==> config.mk <==
export PLATFORM = ihp-sg13g2
export DESIGN_NAME = card_shoe
export DESIGN_NICKNAME = d
export VERILOG_FILES = /design/src/rtl/card_shoe.sv
export SDC_FILE = /design/constraint.sdc
export NUM_CORES = 1
export LEC_CHECK = 0
export BUFFER_PORTS_ARGS = -buffer_cell sg13g2_buf_2
export CAP_MARGIN = 20
export CORE_MARGIN = 20
export CORE_UTILIZATION = 36
export CTS_CLUSTER_DIAMETER = 40
export CTS_CLUSTER_SIZE = 4
export DETAILED_ROUTE_END_ITERATION = 10
export GPL_ROUTABILITY_DRIVEN = 0
export PLACE_DENSITY = 0.53
export SYNTH_ARGS = -nofsm -noshare
export SYNTH_HDL_FRONTEND = slang
export SYNTH_SLANG_ARGS = --single-unit
==> constraint.sdc <==
create_clock -name clk -period 3 [get_ports clk]
set_input_delay 0.6 -clock clk [delete_from_list [all_inputs] [get_ports clk]]
set_output_delay 0.6 -clock clk [all_outputs]
set_load 0.005 [all_outputs]
==> src/rtl/card_shoe.sv <==
// card_shoe: multi-deck card shoe with an unbiased Fisher-Yates shuffle.
//
// Loads NUM_DECKS standard 52-card decks, shuffles them with a Fisher-Yates pass
// driven by a free-running 32-bit LFSR, then deals one card per valid/ready handshake.
// The pass uses masked rejection sampling so every swap index is equally likely.
// Cards are encoded as {suit[1:0], rank[3:0]} with rank 2..14 (14 = ace).
//
// Ports:
//   clk             clock
//   rst             asynchronous active-low reset
//   new_hand_i      level request to reload and reshuffle (wins over everything)
//   card_ready_i    consumer accepts the presented card this cycle
//   card_valid_o    card_o holds a dealable card
//   card_o          card at the top of the shoe, 0 when card_valid_o is low
//   shuffled_o      shoe loaded and shuffled (ready to deal or dealt out)
//   remaining_o     undealt cards, 0 unless shuffled_o
//   empty_o         all cards dealt
//   reshuffle_due_o shuffled_o && remaining_o <= PENETRATION (cut card reached)
module card_shoe #(
    parameter int unsigned NUM_DECKS   = 1,
    parameter logic [31:0] SEED        = 32'hEB53FD15,
    parameter int unsigned PENETRATION = 13,
    localparam int unsigned N          = 52 * NUM_DECKS,
    localparam int unsigned IDX_W      = $clog2(N),
    localparam int unsigned CNT_W      = $clog2(N + 1)
) (
    input  logic             clk,
    input  logic             rst,
    input  logic             new_hand_i,
    input  logic             card_ready_i,
    output logic             card_valid_o,
    output logic [5:0]       card_o,
    output logic             shuffled_o,
    output logic [CNT_W-1:0] remaining_o,
    output logic             empty_o,
    output logic             reshuffle_due_o
);

    localparam logic [IDX_W-1:0] ILast   = IDX_W'(N - 1);
    localparam logic [IDX_W:0]   DpLast  = (IDX_W + 1)'(N - 1);
    localparam logic [CNT_W-1:0] NumCard = CNT_W'(N);
    localparam logic [CNT_W-1:0] PenThr  = CNT_W'(PENETRATION);

    typedef enum logic [2:0] {
        StIdle,
        StInit,
        StShuffle,
        StReady,
        StEmpty
    } state_e;

    state_e           state_q, state_d;
    logic [31:0]      lfsr_q, lfsr_d;
    logic [IDX_W:0]   dp_q, dp_d;
    logic [IDX_W-1:0] i_q, i_d;
    logic [IDX_W-1:0] k_q, k_d;
    // Rank/suit of the card written at k; counted alongside k to avoid a mod-52 divider.
    logic [3:0]       rank_q, rank_d;
    logic [1:0]       suit_q, suit_d;

    logic [5:0]       shoe_q [N];

    logic [IDX_W-1:0] mask;
    logic [IDX_W-1:0] j_cand;
    logic             init_we;
    logic             swap_en;
    logic [5:0]       init_card;

    // Free-running Fibonacci LFSR, taps 31/30/12/7.
    assign lfsr_d = {lfsr_q[30:0], lfsr_q[31] ^ lfsr_q[30] ^ lfsr_q[12] ^ lfsr_q[7]};

    // Smallest all-ones mask covering i; candidates above i are rejected, which
    // keeps the accepted j uniform over 0..i with acceptance probability >= 1/2.
    always_comb begin
        mask = i_q;
        for (int s = 1; s < IDX_W; s++) begin
            mask = mask | (i_q >> s);
        end
        j_cand = lfsr_q[IDX_W-1:0] & mask;
    end

    assign init_card = {suit_q, rank_q + 4'd2};

    always_comb begin
        state_d = state_q;
        dp_d    = dp_q;
        i_d     = i_q;
        k_d     = k_q;
        rank_d  = rank_q;
        suit_d  = suit_q;
        init_we = 1'b0;
        swap_en = 1'b0;

        if (new_hand_i) begin
            // Reload request overrides any handshake in the same cycle.
            state_d = StInit;
            k_d     = '0;
            dp_d    = '0;
            rank_d  = '0;
            suit_d  = '0;
        end else begin
            case (state_q)
                StIdle: ;
                StInit: begin
                    init_we = 1'b1;
                    if (rank_q == 4'd12) begin
                        rank_d = '0;
                        suit_d = suit_q + 2'd1;
                    end else begin
                        rank_d = rank_q + 4'd1;
                    end
                    if (k_q == ILast) begin
                        state_d = StShuffle;
                        i_d     = ILast;
                    end else begin
                        k_d = k_q + IDX_W'(1);
                    end
                end
                StShuffle: begin
                    if (j_cand <= i_q) begin
                        swap_en = 1'b1;
                        i_d     = i_q - IDX_W'(1);
                        if (i_q == IDX_W'(1)) begin
                            state_d = StReady;
                        end
                    end
                end
                StReady: begin
                    if (card_ready_i) begin
                        dp_d = dp_q + (IDX_W + 1)'(1);
                        if (dp_q == DpLast) begin
                            state_d = StEmpty;
                        end
                    end
                end
                StEmpty: ;
                default: state_d = StIdle;
            endcase
        end
    end

    always_ff @(posedge clk or negedge rst) begin
        if (!rst) begin
            state_q <= StIdle;
            lfsr_q  <= SEED;
            dp_q    <= '0;
            i_q     <= ILast;
            k_q     <= '0;
            rank_q  <= '0;
            suit_q  <= '0;
        end else begin
            state_q <= state_d;
            lfsr_q  <= lfsr_d;
            dp_q    <= dp_d;
            i_q     <= i_d;
            k_q     <= k_d;
            rank_q  <= rank_d;
            suit_q  <= suit_d;
        end
    end

    // Card storage needs no reset: it is always rewritten before it is read.
    always_ff @(posedge clk) begin
        if (init_we) begin
            shoe_q[k_q] <= init_card;
        end
        if (swap_en) begin
            shoe_q[i_q]    <= shoe_q[j_cand];
            shoe_q[j_cand] <= shoe_q[i_q];
        end
    end

    always_comb begin
        card_valid_o    = (state_q == StReady);
        shuffled_o      = (state_q == StReady) || (state_q == StEmpty);
        empty_o         = (state_q == StEmpty);
        card_o          = card_valid_o ? shoe_q[dp_q[IDX_W-1:0]] : 6'd0;
        remaining_o     = shuffled_o ? (NumCard - CNT_W'(dp_q)) : '0;
        reshuffle_due_o = shuffled_o && (remaining_o <= PenThr);
    end

endmodule

Word-level counts from Yosys, hierarchy flattened
Memory sizes are Yosys's and may differ from the RTL's.
Cells that the tools add are included.
{ "totals": {"output_inout_bits": 16, "regBits": 60, "mem_bits_rw": 312, "input_bits": 4, "mem_count": 1, "elab_cells": 95} }
{ "op_classes": {"magnitude_cmp": 2, "n_eq_ne": 17, "add_sub_neg": 7, "n_reduce_logical": 15, "muxes": 36, "bitwise_logic": 10} }
{ "mem_list": {"columns": ["name", "words", "width", "rd", "rd_ports_with_merged_regs", "write_ports", "line_no", "text"], "rows": [
  ["shoe_q", 52, 6, 3, 0, 2, "61", "logic [5:0] shoe_q [N];"]
]} }
{ "op_table": {"columns": ["cell", "n"], "rows": [
  ["$mux W6", 9],
  ["$mux W7", 3],
  ["$mux W3", 6],
  ["$mux W4", 3],
  ["$ne A3 B3 Y1 const B", 4],
  ["$pmux W3 S4", 1],
  ["$pmux W6 S2", 1],
  ["$mux W1", 10],
  ["$reduce_bool A2 Y1", 5],
  ["$add A7 B1 Y7 const B", 1],
  ["$eq A7 B6 Y1 const B", 1],
  ["$add A6 B1 Y6 const B", 1],
  ["$and A6 B6 Y6", 1],
  ["$eq A3 B2 Y1 const B", 2],
  ["$eq A6 B1 Y1 const B", 1],
  ["$eq A6 B6 Y1 const B", 1],
  ["$le A6 B4 Y1 const B", 1],
  ["$le A6 B6 Y1", 1],
  ["$mux W2", 3],
  ["$ne A2 B2 Y1 const B", 3],
  ["$or A6 B1 Y6", 1],
  ["$or A6 B2 Y6", 1],
  ["$or A6 B3 Y6", 1],
  ["$or A6 B4 Y6", 1],
  ["21 further kinds", 25]
]} }

Logic depth before layout (Yosys ltp)
Gate-level depths: netlist (run 1).
{ "logic_depth": {"depth_word": 14, "mapped_depth": 16, "mapped_depth_nobuf": 8} }

Worst setup path before layout (run 1)
Ideal clock, no wire load.
{ "synth_path": {"kind": "input to register", "startpoint": "input new_hand_i", "endpoint": "memory shoe_q[49][4]", "arrival_time_ps": 1993, "path_buffers": 5, "required_time_ps": 2862, "path_slack_ps": 869, "path_stages": 12, "setup_ps": 138, "path_cell_list": "buf_2 nand3b_1 a221oi_1 buf_8 nor2b_2 buf_8 buf_16 mux2_2 buf_8 nand2_2 mux2_1 a221oi_1"} }
{ "synth_lines": {"columns": ["item", "line_no", "text"], "rows": [
  ["start, declared", "29", "input logic new_hand_i,"],
  ["end, declared", "61", null]
]} }

==> flow_summary.toml, run 1 <==
[sta]
finalSetupViolCount = 0
slew_violations = 0
rsz0062_at_grt = "false"
timing.final.ws_setup_ps = 111
tns_ps = 0
slew-limit-headroom = 0.727
hold_ws_ps = 190
fmax_ghz = 0.346
min_period_ps = 2890
worstMarginPinSlew_ps = 684
post-route-period-util = 0.963
drv_fanout = 1
fin_skew_ps = 18.5
hold_violations = 0

[detailed_routing]
drt_iter0_drc = 2677
wl_per_cell_um = 47.2
vias_per_cell = 7.61
drc = 0
dr_total_vias = 29637
ant_nets = 0
first_pass_iters = 6
drt_wl_total_um = 184000

[cells_and_area]
stdcell_area_um2 = 62600
layout-drive-gt1-share = 0.104
area_growth_pct = 13.5
diodes = 0
stdcell_count = 3892
nNetsFinal = 3847
postLayoutCoreUtil = 0.415

[die]
die_y_um = 431
initial_utilization = 0.366
pin_count = 20
fp.dieArea_um2 = 186000
core_um2 = 151000
die_width_um = 431
core.rowCount = 102
nWellTaps = 0

[clock_tree]
htreeDepth = 4
hold_buffers = 0
cts_max_path_buffers = 3
cts_buffers = 127
clock_latency_ps = 360
cts_tree = "built"
cts.sinks = 372
root_buffer = "buf_16"
clkTransAtPathRegs_ps = 20

[synth]
netlist_instances = 3245
ys_types = 41
ys_ff_latch = 372
yosysSeqAreaShare = 0.331
syn_area_um2 = 55100
syn_area_per_cell_um2 = 17.0
ys_warn_count = 1

[global_route]
grt_max_degree = 17
grt_pass1_wl_um = 254000
grt-ovfl-total = 0
grt_use_total = 0.125
grt_antenna_before_repair = 0
grt_pass1_vias = 28947

[pwr]
finalPower_mw = 19.3
p_leak_nw = 5860
ir_worst_vdd_v = 0.00822
switching_share = 0.231
clkPwrFrac = 0.447
p_seq_frac = 0.391
p_comb_frac = 0.162
power.internal_mw = 14.8
powerDensity_nw_per_um2 = 308
netSwitchingPower_mw = 4.45

[setup_path]
worst_setup_path_end_kind = "register"
crit_path_start_kind = "register"
required_ps = 3230
arrival_ps = 3120
r2r_slack_ps = 110
cp_max_fo = 8
critical_path_class = "reg2reg"

[placed_design]
numPortBuffers = 19
post-dp-hpwl_um = 145000
place_ws_ps = 137
place_area_um2 = 56300
dp_cells = 3709

[run_status]
outcome = "finished with violations"
violations = "max-fanout violations"

[min_path]
hold_path.class = "reg2reg"

[run]
maxCapViolCount = 0
## metal layers
layer | part of all wire | GRT usage | vias up | wire, µm
Metal1 | - | - | 13592 | -
Metal2 | 0.43 | 0.270 | 14335 | 78400
Metal3 | 0.47 | 0.215 | 1584 | 86500
Metal4 | 0.090 | 0.0177 | 126 | 16500
Metal5 | 0.012 | 0.00419 | - | 2270
## flip-flops by register name, indices dropped and copies added, names as in the netlist
name and count:
dp_q 7, shoe_q 312, rank_q 4, state_q 3
i_q 6, suit_q 2, k_q 6, lfsr_q 32
## cell usage after synthesis, drive strengths merged
cell      n  share of area
nor2    172          0.024
nor2b    37         0.0064
inv      84         0.0084
mux2    123          0.041
nand3   151          0.025
xor2     11         0.0029
and4      4         0.0011
buf     480           0.11
nor4      9         0.0030
nand2   132          0.020
nand3b   17         0.0039
or2      33         0.0054
nand2b   22         0.0037
a21o     86          0.020
and3     12         0.0028
and2     97          0.016
dfrbpq  372           0.33
nand4    71          0.014
nor3    185          0.032
xnor2    13         0.0034
or3       6         0.0014
mux4    225           0.16
o21ai   340          0.056
tiehi     1        0.00013
or4       2        0.00053
a21oi   232          0.038
a221oi   89          0.023
a22oi   239          0.047
## critical path: stages (launching register included)
cell and delay (ps):
dfrbpq_1 250, nand3b_1 350, o21ai_1 210, a22oi_1 150
buf_2 210, buf_1 150, a221oi_1 230, a21o_1 190
nand4_1 140, nor4_2 260, buf_1 260, buf_1 250
o21ai_1 100
## cell usage in the layout, fill, tap and decap left out, types with 71 or more instances in the layout
master,netlist,layout
nand4_1,71,71
mux4_1,225,225
nor3_1,174,174
and2_1,97,97
nor2_1,146,146
a221oi_1,89,89
buf_16,13,129
nand2_1,94,93
buf_1,143,477
nand3_1,151,151
a21o_1,86,86
tiehi,1,312
mux2_1,122,122
a21oi_1,230,230
o21ai_1,340,340
inv_1,83,112
dfrbpq_1,372,370
buf_2,140,116
a22oi_1,239,239
## power by group through the flow
| stage | clock network [mW] | registers, mW | logic (mW) |
|---|---|---|---|
| 2_1_floorplan | 0 | 7.36 | 2.23 |
| 3_3_place_gp | 0 | 7.57 | 3.04 |
| 3_5_place_dp | 0 | 7.57 | 3.04 |
| 4_1_cts | 8.64 | 7.52 | 3.05 |
| 5_1_grt | 8.89 | 7.57 | 3.28 |
| 6_report | 8.63 | 7.54 | 3.12 |
## area by class of cell
class | instances | area (µm²)
Fill cell | 9235 | 88100
Multi-Input combinational cell | 2308 | 30100
Sequential cell | 372 | 18200
Clock buffer | 129 | 5850
Timing Repair Buffer | 638 | 5330
Tie cell | 312 | 2260
Inverter | 84 | 464
Clock inverter | 49 | 301
## final timing paths
check	start	to	depth (start not counted)
max in group asynchronous	rst	lfsr_q[5]	3
min reg2reg	lfsr_q[29]	lfsr_q[30]	0
min	lfsr_q[29]	lfsr_q[30]	0
max	i_q[3]	shoe_q[4][2]	12
min in group asynchronous	rst	rank_q[2]	1
max reg2reg	i_q[3]	shoe_q[4][2]	12
## what timing repair did
item | in CTS | in global routing
setup buffers | 0 | 5
pin swaps | 0 | 2
endpoints found under the setup margin | 6 | 41
endpoints found under the hold margin | 0 | 0
gates resized for setup | 3 | 2
## kinds of logic after synthesis
kind of cell,share of synthesized area
AO/OA/AOI/OAI,0.185
AND/OR/NAND/NOR,0.159
buffers and inverters,0.123
flip-flops,0.331
multiplexers,0.196
XOR/XNOR,0.00632
other,0.000132
Power figures use the tool's default switching activity.
==> run 2, diff against run 1 <==
Settings changed: CORE_MARGIN 20 to not set, CORE_UTILIZATION 36 to 55, PLACE_DENSITY 0.53 to 0.74.
==> flow_summary.toml, run 2 (same netlist as run 1, synthesis figures left out) <==
[sta]
slew-limit-headroom = 0.770
fin_skew_ps = 22.1
min_period_ps = 3020
drv_fanout = 1
post-route-period-util = 1.01
hold_violations = 0
tns_ps = -27.6
fmax_ghz = 0.331
worstMarginPinSlew_ps = 577
finalSetupViolCount = 2
slew_violations = 0
rsz0062_at_grt = "false"
timing.final.ws_setup_ps = -21.8

[clock_tree]
hold_buffers = 0
cts_max_path_buffers = 3
cts.sinks = 372
clkTransAtPathRegs_ps = 20
cts_buffers = 125
clock_latency_ps = 360
root_buffer = "buf_16"
htreeDepth = 4
cts_tree = "built"

[cells_and_area]
largest_reg_flops = 312
area_growth_pct = 13.2
reg.largest.list = "shoe_q x312, lfsr_q x32, dp_q x7"
nFillCells = 4821
nNetsFinal = 3839
layout.area.seq_um2 = 18200
multi_input_area_um2 = 30100
layout-drive-gt1-share = 0.101
layout_common_cells = "buf_1 (488), dfrbpq_1 (371), o21ai_1 (340), tiehi (312), a22oi_1 (239)"
top_register = "shoe_q"
diodes = 0
layout_commonest_cell = "buf_1"

[min_path]
hold_start = "lfsr_q[6]"
hold_path.class = "reg2reg"

[setup_path]
crit_path_start_kind = "register"
startpoint = "lfsr_q[1]"
critical_path_class = "reg2reg"
worst_setup_path_end_kind = "register"
required_ps = 3220
reg2reg_from = "lfsr_q[1]"
arrival_ps = 3240
cp_max_fo = 8

[pwr]
powerDensity_nw_per_um2 = 308
p_leak_nw = 2740
ir_worst_vdd_v = 0.0107

[detailed_routing]
drt_wl_total_um = 172000
first_pass_iters = 5
wl_per_cell_um = 44.5
vias_per_cell = 8.25
drc = 0
dr_total_vias = 31982
ant_nets = 0
drt_iter0_drc = 4077

[placed_design]
place_ws_ps = -127
post-dp-hpwl_um = 132000
numPortBuffers = 19

[global_route]
grt_use_total = 0.178
grt_pass1_vias = 29523
grt_antenna_before_repair = 0
grt_pass1_wl_um = 246000
grt_max_degree = 17
grt-ovfl-total = 0

[die]
pin_count = 20
core_um2 = 99100
nWellTaps = 0
initial_utilization = 0.556
core.rowCount = 83
die_width_um = 352
die_y_um = 352
fp.dieArea_um2 = 124000

[run]
maxCapViolCount = 0

[run_status]
outcome = "finished with violations"
violations = "max-fanout violations, negative setup slack"
## run 2: changes by cell type in the layout (fill, tap and decap cells not counted), sizes merged
cell / change
inv: -10
buf: -6
## run 2: cell type report
type,instances,share of cell area
inverters,84,0.00744
repair buffers,632,0.0835
clock inverters,39,0.00401
tie cells,312,0.0363
clock buffers,129,0.0938
multi-input cells,2308,0.483
flip-flops and latches,372,0.292
## run 2: stage by stage
stage	cells	area (µm²)	total power, mW	util	hold WS (ps)
finish	3876	62400	19.2	0.630	190
global route	3876	62400	19.5	0.630	178
CTS	3867	62300	19.0	0.629	188
detailed placement	3692	56100	10.5	0.566	185
global placement	3692	56100	10.4	0.566	187
floorplan	3556	57400	9.60	-	184
## run 2: layer usage
layer / vias to the layer above / track usage / part of all wire / wire (µm)
Metal4: 296 / 0.0526 / 0.17 / 28600
Metal1: 13552 / - / - / -
Metal3: 3224 / 0.277 / 0.43 / 73400
Metal2: 14910 / 0.389 / 0.39 / 66800
Metal5: - / 0.00571 / 0.021 / 3600
## run 2: where the power goes
group | internal (mW) | switching, mW
clock | 6.26 | 2.35
sequential | 7.18 | 0.366
combinational | 1.38 | 1.68
total | 14.8 | 4.40
## run 2: what timing repair did
item / CTS / global route
endpoints found under the setup margin: 81 / 155
gates resized for setup: 1 / 14
pin swaps: 3 / 4
setup buffers: 7 / 9
## run 2: final timing paths
kind	endpoint	slack [ps]	cells past startpoint
setup / recovery	shoe_q[27][0]	-20	12
hold / removal	lfsr_q[7]	190	0
setup reg to reg	shoe_q[27][0]	-20	12
hold reg to reg	lfsr_q[7]	190	0
max in group asynchronous	lfsr_q[2]	1670	4
min in group asynchronous	lfsr_q[31]	470	1
## run 2: critical path: stages (launching register included)
cell and delay, ps:
dfrbpq_1 370, buf_1 260, inv_1 210, nor2_2 180, buf_2 230, buf_1 210, mux2_1 210, a221oi_1 230
nand4_1 250, buf_1 210, buf_1 240, o21ai_1 200, a22oi_1 100
==> run 3, diff against run 2 <==
Settings changed: CAP_MARGIN 20 to not set, CORE_ASPECT_RATIO set to 0.9, SLEW_MARGIN set to 20.
==> flow_summary.toml, run 3 (same netlist as run 1, synthesis figures left out) <==
[sta]
worstMarginPinSlew_ps = 574
hold_violations = 0
drv_fanout = 1
fin_skew_ps = 29.4
fmax_ghz = 0.340
rsz0062_at_grt = "false"
slew_violations = 0
timing.final.ws_setup_ps = 59.3
tns_ps = 0
hold_ws_ps = 190
min_period_ps = 2940
post-route-period-util = 0.980
finalSetupViolCount = 0
slew-limit-headroom = 0.771

[global_route]
grt-ovfl-total = 0
grt_max_degree = 17
grt_pass1_wl_um = 242000
grt_antenna_before_repair = 0
grt_use_total = 0.174
grt_pass1_vias = 29140

[clock_tree]
cts_tree = "built"
cts.sinks = 372
htreeDepth = 4
hold_buffers = 0
clkTransAtPathRegs_ps = 20
cts_buffers = 122
root_buffer = "buf_16"
cts_max_path_buffers = 3
clock_latency_ps = 360

[min_path]
hold_depth = 0
hold_path.class = "reg2reg"

[run_status]
outcome = "finished with violations"
violations = "max-fanout violations"

[setup_path]
worst_setup_path_end_kind = "register"
crit_path_start_kind = "register"
crit_family = "compound AO/OA/AOI/OAI gates"
critical_path_class = "reg2reg"
arrival_ps = 3150
crit_chain = "buf_1 -> and2_2 -> a21o_1 -> nand2_1 -> buf_2 -> buf_1 -> a221oi_1 -> a21oi_1 -> a221oi_1 -> buf_1 -> buf_1 -> a21o_1 -> a22oi_1"
required_ps = 3210
path_common_cell = "buf_1"
max_stage_delay_ps = 300
cp_max_fo = 8
path_buf_inv = 5
cp_slowest_cell = "buf_1"
cp_num_cells = 13
r2r_cells = 13

[placed_design]
post-dp-hpwl_um = 133000
dp_cells = 3679
numPortBuffers = 19
place_ws_ps = -16.7

[detailed_routing]
ant_nets = 0
drt_wl_total_um = 170000
vias_per_cell = 8.17
wl_per_cell_um = 44.1
drt_iter0_drc = 4242
drc = 0
dr_total_vias = 31513
first_pass_iters = 5

[die]
die_width_um = 369
initial_utilization = 0.554
core.rowCount = 79
core_um2 = 99500
fp.dieArea_um2 = 124000
nWellTaps = 0
die_y_um = 335
pin_count = 20

[cells_and_area]
area_growth_pct = 13.1
layout_common_cells = "buf_1 (453), dfrbpq_1 (372), o21ai_1 (340), tiehi (312), a22oi_1 (239)"
largest_reg_flops = 312
postLayoutCoreUtil = 0.627
stdcell_count = 3859
reg.largest.list = "shoe_q x312, lfsr_q x32, dp_q x7"
nNetsFinal = 3823
layout_commonest_cell = "buf_1"
layout-drive-gt1-share = 0.104
diodes = 0
top_register = "shoe_q"

[pwr]
powerDensity_nw_per_um2 = 307
p_leak_nw = 2780
ir_worst_vdd_v = 0.00853

[run]
maxCapViolCount = 0
## run 3: area by class of cell
type                    instances  area (µm²)
fillers                      4746       37200
repair buffers                619        5190
multi-input cells            2308       30100
inverters                      84         463
tie cells                     312        2260
flip-flops and latches        372       18200
clock inverters                35         214
clock buffers                 129        5850
## run 3: through the flow
step                      cell area (µm²)  total power [mW]
after floorplan                     57400              9.60
after global placement              56100              10.4
after detailed placement            56100              10.5
after CTS                           62100              19.0
after global routing                62300              19.5
final                               62300              19.2
## run 3: routing by layer
| metal | up-vias | GRT usage | routed length, µm | share of wire |
|---|---|---|---|---|
| Metal3 | 3000 | 0.291 | 77700 | 0.46 |
| Metal4 | 324 | 0.0379 | 23400 | 0.14 |
| Metal2 | 14662 | 0.368 | 65000 | 0.38 |
| Metal5 | - | 0.00887 | 4220 | 0.025 |
| Metal1 | 13527 | - | - | - |
## run 3: where the power goes
group          switching [mW]  total, mW  internal [mW]
Clock                    2.30       8.56           6.25
Sequential              0.358       7.54           7.18
Combinational            1.67       3.06           1.39
## run 3: path summary, 6_finish.rpt
path                                 start  slack (ps)       endpoint
min in group asynchronous              rst         480         k_q[5]
worst max register to register      i_q[4]          60  shoe_q[45][1]
worst max-delay path                i_q[4]          60  shoe_q[45][1]
worst min register to register  lfsr_q[13]         190     lfsr_q[14]
max in group asynchronous              rst        1730        dp_q[2]
worst min-delay path            lfsr_q[13]         190     lfsr_q[14]
## run 3: timing repair
item                                    CTS  global route
gates resized for setup                   0             7
setup buffers                             0            16
endpoints found under the setup margin    0           163
